===== config.mk =====
export PLATFORM = ihp-sg13g2
export DESIGN_NAME = capture_controller
export DESIGN_NICKNAME = d
export VERILOG_FILES = /design/src/rtl/capture_pkg.sv /design/src/rtl/sync2.sv /design/src/rtl/capture_controller.sv
export SDC_FILE = /design/constraint.sdc
export NUM_CORES = 1
export LEC_CHECK = 0
export BUFFER_PORTS_ARGS = -buffer_cell sg13g2_buf_2
export CELL_PAD_IN_SITES_DETAIL_PLACEMENT = 1
export CELL_PAD_IN_SITES_GLOBAL_PLACEMENT = 1
export CORE_MARGIN = 30
export CORE_UTILIZATION = 39
export DETAILED_ROUTE_END_ITERATION = 16
export PLACE_DENSITY = 0.76
export SYNTH_ARGS = -nofsm -noshare
export SYNTH_HDL_FRONTEND = slang
export SYNTH_SLANG_ARGS = --single-unit

===== constraint.sdc =====
create_clock -name fx3_clock -period 1.1 [get_ports fx3_clock]
set_clock_uncertainty 0.15 [all_clocks]
set_input_delay 0.055 -clock fx3_clock [delete_from_list [all_inputs] [get_ports fx3_clock]]
set_output_delay 0.055 -clock fx3_clock [all_outputs]
set_load 0.02 [all_outputs]

===== src/rtl/capture_pkg.sv =====
// capture_pkg: shared state encoding, counter widths and helpers for the
// RF capture controller.
package capture_pkg;

    // Capture sequencer state encoding (3-bit)
    localparam int STATE_W = 3;

    typedef enum logic [STATE_W-1:0] {
        ST_IDLE     = 3'd0,
        ST_FLUSH    = 3'd1,
        ST_PRIME    = 3'd2,
        ST_RUN      = 3'd3,
        ST_DRAIN    = 3'd4,
        ST_OVERFLOW = 3'd5
    } state_e;

    // Flush cycle counter width; FLUSH_CYCLES must fit (1..255)
    localparam int FLUSH_CNT_W = 8;

    // Overflow event counter width and its saturation value
    localparam int                   OVF_CNT_W   = 16;
    localparam logic [OVF_CNT_W-1:0] OVF_CNT_MAX = 16'hFFFF;

    // Saturating increment for the overflow event counter
    function automatic logic [OVF_CNT_W-1:0] sat_inc(input logic [OVF_CNT_W-1:0] v);
        return (v == OVF_CNT_MAX) ? v : v + OVF_CNT_W'(1);
    endfunction

endpackage


===== src/rtl/sync2.sv =====
// sync2: two-flop synchroniser for an asynchronous level input, with a
// synchronous active-low reset clearing both stages to 0.
module sync2 (
    input  logic clk,
    input  logic rst_n,
    input  logic d,
    output logic q
);

    logic [1:0] sync_q;
    logic [1:0] sync_d;

    // Shift the asynchronous input through the two stages
    always_comb begin
        sync_d = {sync_q[0], d};
    end

    // Synchroniser flops with synchronous active-low reset
    always_ff @(posedge clk) begin
        if (!rst_n) begin
            sync_q <= '0;
        end else begin
            sync_q <= sync_d;
        end
    end

    assign q = sync_q[1];

endmodule


===== src/rtl/capture_controller.sv =====
// capture_controller: sequences the RF capture path (flush, prime, stream,
// drain) between the ADC front end, the sample FIFO and the FX3 write
// state machine, and detects/reports FIFO overflow.
// Optional feature: define CAPTURE_TESTMODE_EN to add the testMode input,
// which replaces ADC data with an incrementing counter pattern.
module capture_controller
    import capture_pkg::*;
#(
    parameter int FLUSH_CYCLES = 8,
    parameter int DATA_WIDTH   = 10
) (
    input  logic                  fx3_clock,
    input  logic                  fx3_nReset,
    input  logic                  collectData,
    input  logic                  adcValid,
    input  logic [DATA_WIDTH-1:0] adcData,
    input  logic                  fifoFull,
    input  logic                  fifoHalfFull,
    input  logic                  fifoEmpty,
`ifdef CAPTURE_TESTMODE_EN
    input  logic                  testMode,
`endif
    output logic                  fifoWrite,
    output logic [DATA_WIDTH-1:0] fifoData,
    output logic                  fifoClear,
    output logic                  streamEnable,
    output logic                  overflowFlag,
    output logic [OVF_CNT_W-1:0]  overflowCount,
    output logic                  busy
);

    localparam logic [FLUSH_CNT_W-1:0] FLUSH_LAST = FLUSH_CNT_W'(FLUSH_CYCLES - 1);

    // Synchronised host capture request
    logic collect_req;

    sync2 u_collect_sync (
        .clk   (fx3_clock),
        .rst_n (fx3_nReset),
        .d     (collectData),
        .q     (collect_req)
    );

    // Sequencer state and flush timer
    state_e                 state_q;
    state_e                 state_d;
    logic [FLUSH_CNT_W-1:0] flush_cnt_q;
    logic [FLUSH_CNT_W-1:0] flush_cnt_d;

    // Registered outputs
    logic                  fifo_write_q,      fifo_write_d;
    logic [DATA_WIDTH-1:0] fifo_data_q,       fifo_data_d;
    logic                  fifo_clear_q,      fifo_clear_d;
    logic                  stream_enable_q,   stream_enable_d;
    logic                  overflow_flag_q,   overflow_flag_d;
    logic [OVF_CNT_W-1:0]  overflow_count_q,  overflow_count_d;
    logic                  busy_q,            busy_d;
`ifdef CAPTURE_TESTMODE_EN
    logic [DATA_WIDTH-1:0] tm_cnt_q,          tm_cnt_d;
`endif

    // Decoded conditions shared by next-state and output logic
    logic flush_done;
    logic write_attempt_full;
    logic write_ok;
    logic overflow_entry;

    assign flush_done         = (flush_cnt_q == FLUSH_LAST);
    assign write_attempt_full = adcValid & fifoFull;
    // Samples are only written while priming or running, and never into a full FIFO
    assign write_ok           = ((state_q == ST_PRIME) || (state_q == ST_RUN))
                                && adcValid && !fifoFull;
    // Overflow has priority over a stop request in RUN
    assign overflow_entry     = (state_q == ST_RUN) && write_attempt_full;

    // State register and flush timer
    always_ff @(posedge fx3_clock) begin
        if (!fx3_nReset) begin
            state_q     <= ST_IDLE;
            flush_cnt_q <= '0;
        end else begin
            state_q     <= state_d;
            flush_cnt_q <= flush_cnt_d;
        end
    end

    // Next-state logic for the capture sequencer
    always_comb begin
        state_d     = state_q;
        flush_cnt_d = '0;
        case (state_q)
            ST_IDLE: begin
                if (collect_req) begin
                    state_d = ST_FLUSH;
                end
            end
            ST_FLUSH: begin
                // Request level is deliberately ignored until the flush completes
                if (flush_done) begin
                    state_d = ST_PRIME;
                end else begin
                    flush_cnt_d = flush_cnt_q + FLUSH_CNT_W'(1);
                end
            end
            ST_PRIME: begin
                if (fifoHalfFull) begin
                    state_d = ST_RUN;
                end else if (!collect_req) begin
                    state_d = ST_DRAIN;
                end
            end
            ST_RUN: begin
                if (write_attempt_full) begin
                    state_d = ST_OVERFLOW;
                end else if (!collect_req) begin
                    state_d = ST_DRAIN;
                end
            end
            ST_DRAIN: begin
                // A fresh request waits until the FIFO has emptied and IDLE is reached
                if (fifoEmpty) begin
                    state_d = ST_IDLE;
                end
            end
            ST_OVERFLOW: begin
                if (!collect_req) begin
                    state_d = ST_IDLE;
                end
            end
            default: begin
                state_d = ST_IDLE;
            end
        endcase
    end

    // Output decode: next values for the registered outputs
    always_comb begin
        fifo_write_d     = write_ok;
        fifo_clear_d     = (state_q == ST_FLUSH);
        stream_enable_d  = (state_q == ST_RUN) || (state_q == ST_DRAIN);
        busy_d           = (state_q != ST_IDLE);

        // Sticky flag: set on overflow entry, cleared as the next capture leaves FLUSH
        overflow_flag_d  = overflow_flag_q;
        if (overflow_entry) begin
            overflow_flag_d = 1'b1;
        end else if ((state_q == ST_FLUSH) && flush_done) begin
            overflow_flag_d = 1'b0;
        end

        overflow_count_d = overflow_entry ? sat_inc(overflow_count_q) : overflow_count_q;

`ifdef CAPTURE_TESTMODE_EN
        // Test pattern counter restarts on every flush and advances per written sample
        tm_cnt_d = tm_cnt_q;
        if (state_q == ST_FLUSH) begin
            tm_cnt_d = '0;
        end else if (testMode && write_ok) begin
            tm_cnt_d = tm_cnt_q + DATA_WIDTH'(1);
        end

        if (testMode) begin
            fifo_data_d = write_ok ? tm_cnt_q : fifo_data_q;
        end else begin
            fifo_data_d = adcValid ? adcData : fifo_data_q;
        end
`else
        // Data register only loads on a valid ADC sample, otherwise holds
        fifo_data_d = adcValid ? adcData : fifo_data_q;
`endif
    end

    // Output registers
    always_ff @(posedge fx3_clock) begin
        if (!fx3_nReset) begin
            fifo_write_q     <= 1'b0;
            fifo_data_q      <= '0;
            fifo_clear_q     <= 1'b0;
            stream_enable_q  <= 1'b0;
            overflow_flag_q  <= 1'b0;
            overflow_count_q <= '0;
            busy_q           <= 1'b0;
`ifdef CAPTURE_TESTMODE_EN
            tm_cnt_q         <= '0;
`endif
        end else begin
            fifo_write_q     <= fifo_write_d;
            fifo_data_q      <= fifo_data_d;
            fifo_clear_q     <= fifo_clear_d;
            stream_enable_q  <= stream_enable_d;
            overflow_flag_q  <= overflow_flag_d;
            overflow_count_q <= overflow_count_d;
            busy_q           <= busy_d;
`ifdef CAPTURE_TESTMODE_EN
            tm_cnt_q         <= tm_cnt_d;
`endif
        end
    end

    assign fifoWrite     = fifo_write_q;
    assign fifoData      = fifo_data_q;
    assign fifoClear     = fifo_clear_q;
    assign streamEnable  = stream_enable_q;
    assign overflowFlag  = overflow_flag_q;
    assign overflowCount = overflow_count_q;
    assign busy          = busy_q;

endmodule


# Yosys cells after proc, flatten, opt, wreduce, memory -nomap -nowiden
# Index checks and enable logic that the tools add are counted.
op_classes:
  addsub: 2
  n_eq_ne: 11
  n_mux: 10
  n_bitwise: 4
  reduce_logical: 13
op_table:
  columns: ["op", "count"]
  rows:
  - ["$mux W3", 7]
  - ["$pmux W3 S6", 1]
  - ["$add A16 B1 Y16 const B", 1]
  - ["$eq A16 B16 Y1 const B", 1]
  - ["$add A8 B1 Y8 const B", 1]
  - ["$eq A8 B3 Y1 const B", 1]
  - ["$eq A3 B2 Y1 const B", 2]
  - ["$eq A3 B3 Y1 const B", 2]
  - ["$logic_and A1 B1 Y1", 4]
  - ["$ne A2 B1 Y1 const B", 2]
  - ["$ne A2 B2 Y1 const B", 2]
  - ["$reduce_and A4 Y1", 1]
  - ["$eq A3 B1 Y1 const B", 1]
  - ["$logic_not A3 Y1", 1]
  - ["$not A1 Y1", 3]
  - ["$reduce_bool A3 Y1", 1]
  - ["$reduce_or A3 Y1", 1]
  - ["$logic_or A1 B1 Y1", 2]
  - ["$mux W1", 2]
  - ["$reduce_and A2 Y1", 1]
  - ["$reduce_bool A2 Y1", 1]
  - ["$and A1 B1 Y1", 1]
  - ["$logic_not A1 Y1", 1]
word_totals:
  reg_bits: 44
  in_bits: 17
  output_inout_bits: 31
  elab_cells: 50

# Longest topological paths before layout
depth:
  depth_word: 4
  ltp_mapped: 5

# Cells and area by module
# A second synthesis with hierarchy kept.
unflattened:
  cells_unflattened: 237
  hier_area_um2: 3989.8
modules_own_cells:
  columns: ["module", "instances", "cells_each", "area_each_um2"]
  rows:
  - ["capture_controller", 1, 232, 3866.4]
  - ["sync2", 1, 5, 123.4]

# Least setup slack after synthesis
# No wires, ideal clock.
synth_path:
  path_kind: "reg2reg"
  start: "register overflow_count_q[1], in the netlist overflowCount[1]"
  end: "register overflow_count_q[10], in the netlist overflowCount[10]"
  setup_time_ns: 0.122
  arrival_ns: 1.049
  required_ns: 0.828
  setup_slack_ns: -0.221
  path_stages_with_launch: 6
  path_buffers: 0
  synth_period_minus_slack_ns: 1.321
  path_cell_list: "dfrbpq_1 -> nand4_1 -> nor4_2 -> nand4_1 -> xor2_1 -> nor2_1"
synth_between:
  elab_chain_cells: 3
synth_rtl:
  columns: ["item", "line_no", "text"]
  rows:
  - ["from (decl)", "capture_controller.sv:56", "logic [OVF_CNT_W-1:0] overflow_count_q, overflow_count_d;"]
  - ["from (signal assigned)", "capture_controller.sv:192", "overflow_count_q <= overflow_count_d;"]
  - ["parallel branches: the longest is 3 deep, another holds $add A16 B1 Y16", null, null]
# Several ways; the timed one is not identified.
# A chain may end at the register's enable or synchronous reset.

# Final worst setup path
layout_path:
  start: "register overflow_count_q[3], in the netlist overflowCount[3]"
  end: "register overflow_count_q[14], in the netlist overflowCount[14]"
# The elaborated chain is that of the path after synthesis.

==> results.toml <==
[sta]
tightest_slew_ps = 177
setup_viol = 17
setup_ws_ps = -168
drv_slew = 0
rsz0062_at_grt = "yes"
drv_fanout = 0
slew_headroom_pct = 92.9
max_clock_freq_mhz = 788
timing_hold_violations_final = 0
fin_crit_sh_pct = 115
finalCriticalPeriod_ps = 1270

[final_layout]
layout_commonest_cell = "buf_1"
areaGrowthSynthToFinish_pct = 47.9
final_layout_size_suffix_gt1_share_pct = 24.5
num_antenna_cells = 0
fin_nets = 428
final_cell_mix = "62 x buf_1, 60 x buf_2, 44 x tiehi, 30 x dfrbpq_1, 29 x nor2_1"

[floorplanning]
dieArea_sq_um = 25300
rows = 26
start_util_pct = 39.5
io-pin-count = 48
taps = 0
fp.dieH_um = 159
coreArea_sq_um = 9720
die_w_um = 159

[power_and_ir_drop]
p_leak_nw = 241
pwr_density_cell_nw_per_um2 = 621
finalPower_mw = 3.52
peakVddDrop_mv = 4.06

[logic_synthesis]
synth.area.top_cells = "dfrbpq_1 56%, nor2_1 5.7%, a21oi_1 5.0%"
ys_seq_area_share_pct = 56.2
synth_seq_cells = 44
ys_types = 26
synth_area_per_cell_sq_um = 17.3
netlist.area_leader.share_pct = 56.2
yosys_warnings = 1
syn-cell-area_sq_um = 3830
yosysTopAreaCell = "dfrbpq_1"
netlist_instances = 222
synthFlopType = "dfrbpq_1"

[global_routing]
first_global_vias = 2201
grt_use_total_pct = 5.16
use_metal4_pct = 0
metal2_usage_pct = 15.1
grt_start_max_net_pins = 9
busiest_layer = "Metal2"
metal3_usage_pct = 6.56
grt_pass1_wl_mm = 14.8
grt_overflow = 0
antenna_found_initial = 0

[worst_setup_path]
worstSetupStartpointType = "flip-flop"
path_max_fanout = 3
worstSetupEndpointType = "flip-flop"
worstPathArrival_ps = 1240
regToRegSetupSlack_ps = -170
crit_required_ps = 1070
critical_path_class = "flip-flop to flip-flop"

[clock_tree]
cts_sinks = 44
cts_root_buffer = "buf_4"
clkTransAtPathRegs_ps = 50
cts_max_level = 3
ctsLongestPathBuffers = 2
cts_tree = "built"
clkLatencyLatePin_ps = 230
numCtsBuffers = 9

[status]
status = "complete, but fails checks"
violations = "setup timing"

[placement]
gp_congestion = 0.498
portBuffers = 47
dp_slack_ps = -184
place_hpwl_mm = 7.12

[drt]
drc = 0
first_pass_iters = 4
via_per_inst = 5.00
wl_per_cell_um = 23.4
vias = 2080
ant_nets = 0
drt-total-wl_mm = 9.74
drt_iter0_drc = 90

[min_path]
hold_path.class = "primary input to flip-flop"

[flow_run]
cap_violations = 0
[metal layers]
layer	vias to the layer above	wire, um
Metal2	939	6300
Metal1	1127	-
Metal3	14	3380
Metal5	-	0
Metal4	0	70
[critical path, cell delays in order, from the launching register on]
cell	delay, ps
dfrbpq_2	190
nand4_1	120
buf_4	110
buf_2	70
nor3_2	100
nand3_1	130
mux2_1	170
and2_1	100
[report_power, final]
group,switching (mW),total [mW],internal (mW)
logic,0.261,0.503,0.242
clock network,0.385,0.727,0.342
registers,0.0249,2.29,2.26
total,0.670,3.52,2.85
[Yosys cell counts, types with 3 or more instances]
cell type / number
a21oi_1: 21
o21ai_1: 9
inv_1: 8
xnor2_1: 4
and2_1: 8
nand2b_1: 12
nor2b_1: 3
nand2_1: 20
dfrbpq_1: 44
nand3_1: 14
xor2_1: 10
or2_1: 4
nand4_1: 10
and3_1: 3
buf_1: 6
nor2_1: 30
mux2_1: 4
[stage by stage]
step                      hold WS (ps)  util [%]  setup TNS (ps)  instances  area [sq um]
final                             48.8      58.4           -1740        416          5670
after global routing              55.2      58.4           -3640        416          5670
after CTS                         42.8      57.3           -1650        406          5570
after detailed placement          64.6      51.7           -1780        368          5030
after global placement            62.6      51.7           -1020        368          5030
after floorplan                  -39.1         -           -1010        265          4170
[worst paths after layout]
path	start	endpoint	cells after the start
min reg2reg	u_collect_sync.sync_q[0]$_SDFF_PN0_	u_collect_sync.sync_q[1]$_SDFF_PN0_	1
min	fifoEmpty	state_q[2]$_SDFFE_PN0P_	5
max	overflowCount[3]$_SDFFE_PN0P_	overflowCount[14]$_SDFFE_PN0P_	7
max reg2reg	overflowCount[3]$_SDFFE_PN0P_	overflowCount[14]$_SDFFE_PN0P_	7
[area by class of cell]
type / instances / area [sq um]
inverter: 8 / 43.5
multi-input combinational: 163 / 1620
tie: 44 / 319
clock inverter: 4 / 21.8
clock buffer: 12 / 152
sequential: 44 / 2180
fill: 670 / 4050
timing repair buffer: 141 / 1340
[sequential cells by signal (all words and copies together), names as in the netlist]
register               flops
streamEnable               1
fifoData                  10
state_q                    3
overflowCount             16
fifoWrite                  1
busy                       1
u_collect_sync.sync_q      2
flush_cnt_q                8
overflowFlag               1
fifoClear                  1
[kinds of logic after synthesis]
| kind of cell | Yosys count | share of synthesized area [%] |
|---|---|---|
| AND/OR/NAND/NOR | 114 | 26.6 |
| flip-flops | 44 | 56.2 |
| XOR/XNOR | 14 | 5.30 |
| other | 1 | 0.189 |
| AO/OA/AOI/OAI | 31 | 7.48 |
| multiplexers | 4 | 1.89 |
| buffers and inverters | 14 | 2.27 |
[repair_timing]
item / 4_1_cts / 5_1_grt
setup endpoints to repair: 18 / 28
resized for setup: 15 / 13
hold endpoints to repair: 16 / 0
setup buffers: 8 / 12
pin swaps: 14 / 15
hold buffers: 15 / 0
No activity file was read; power rests on OpenSTA's default activity.
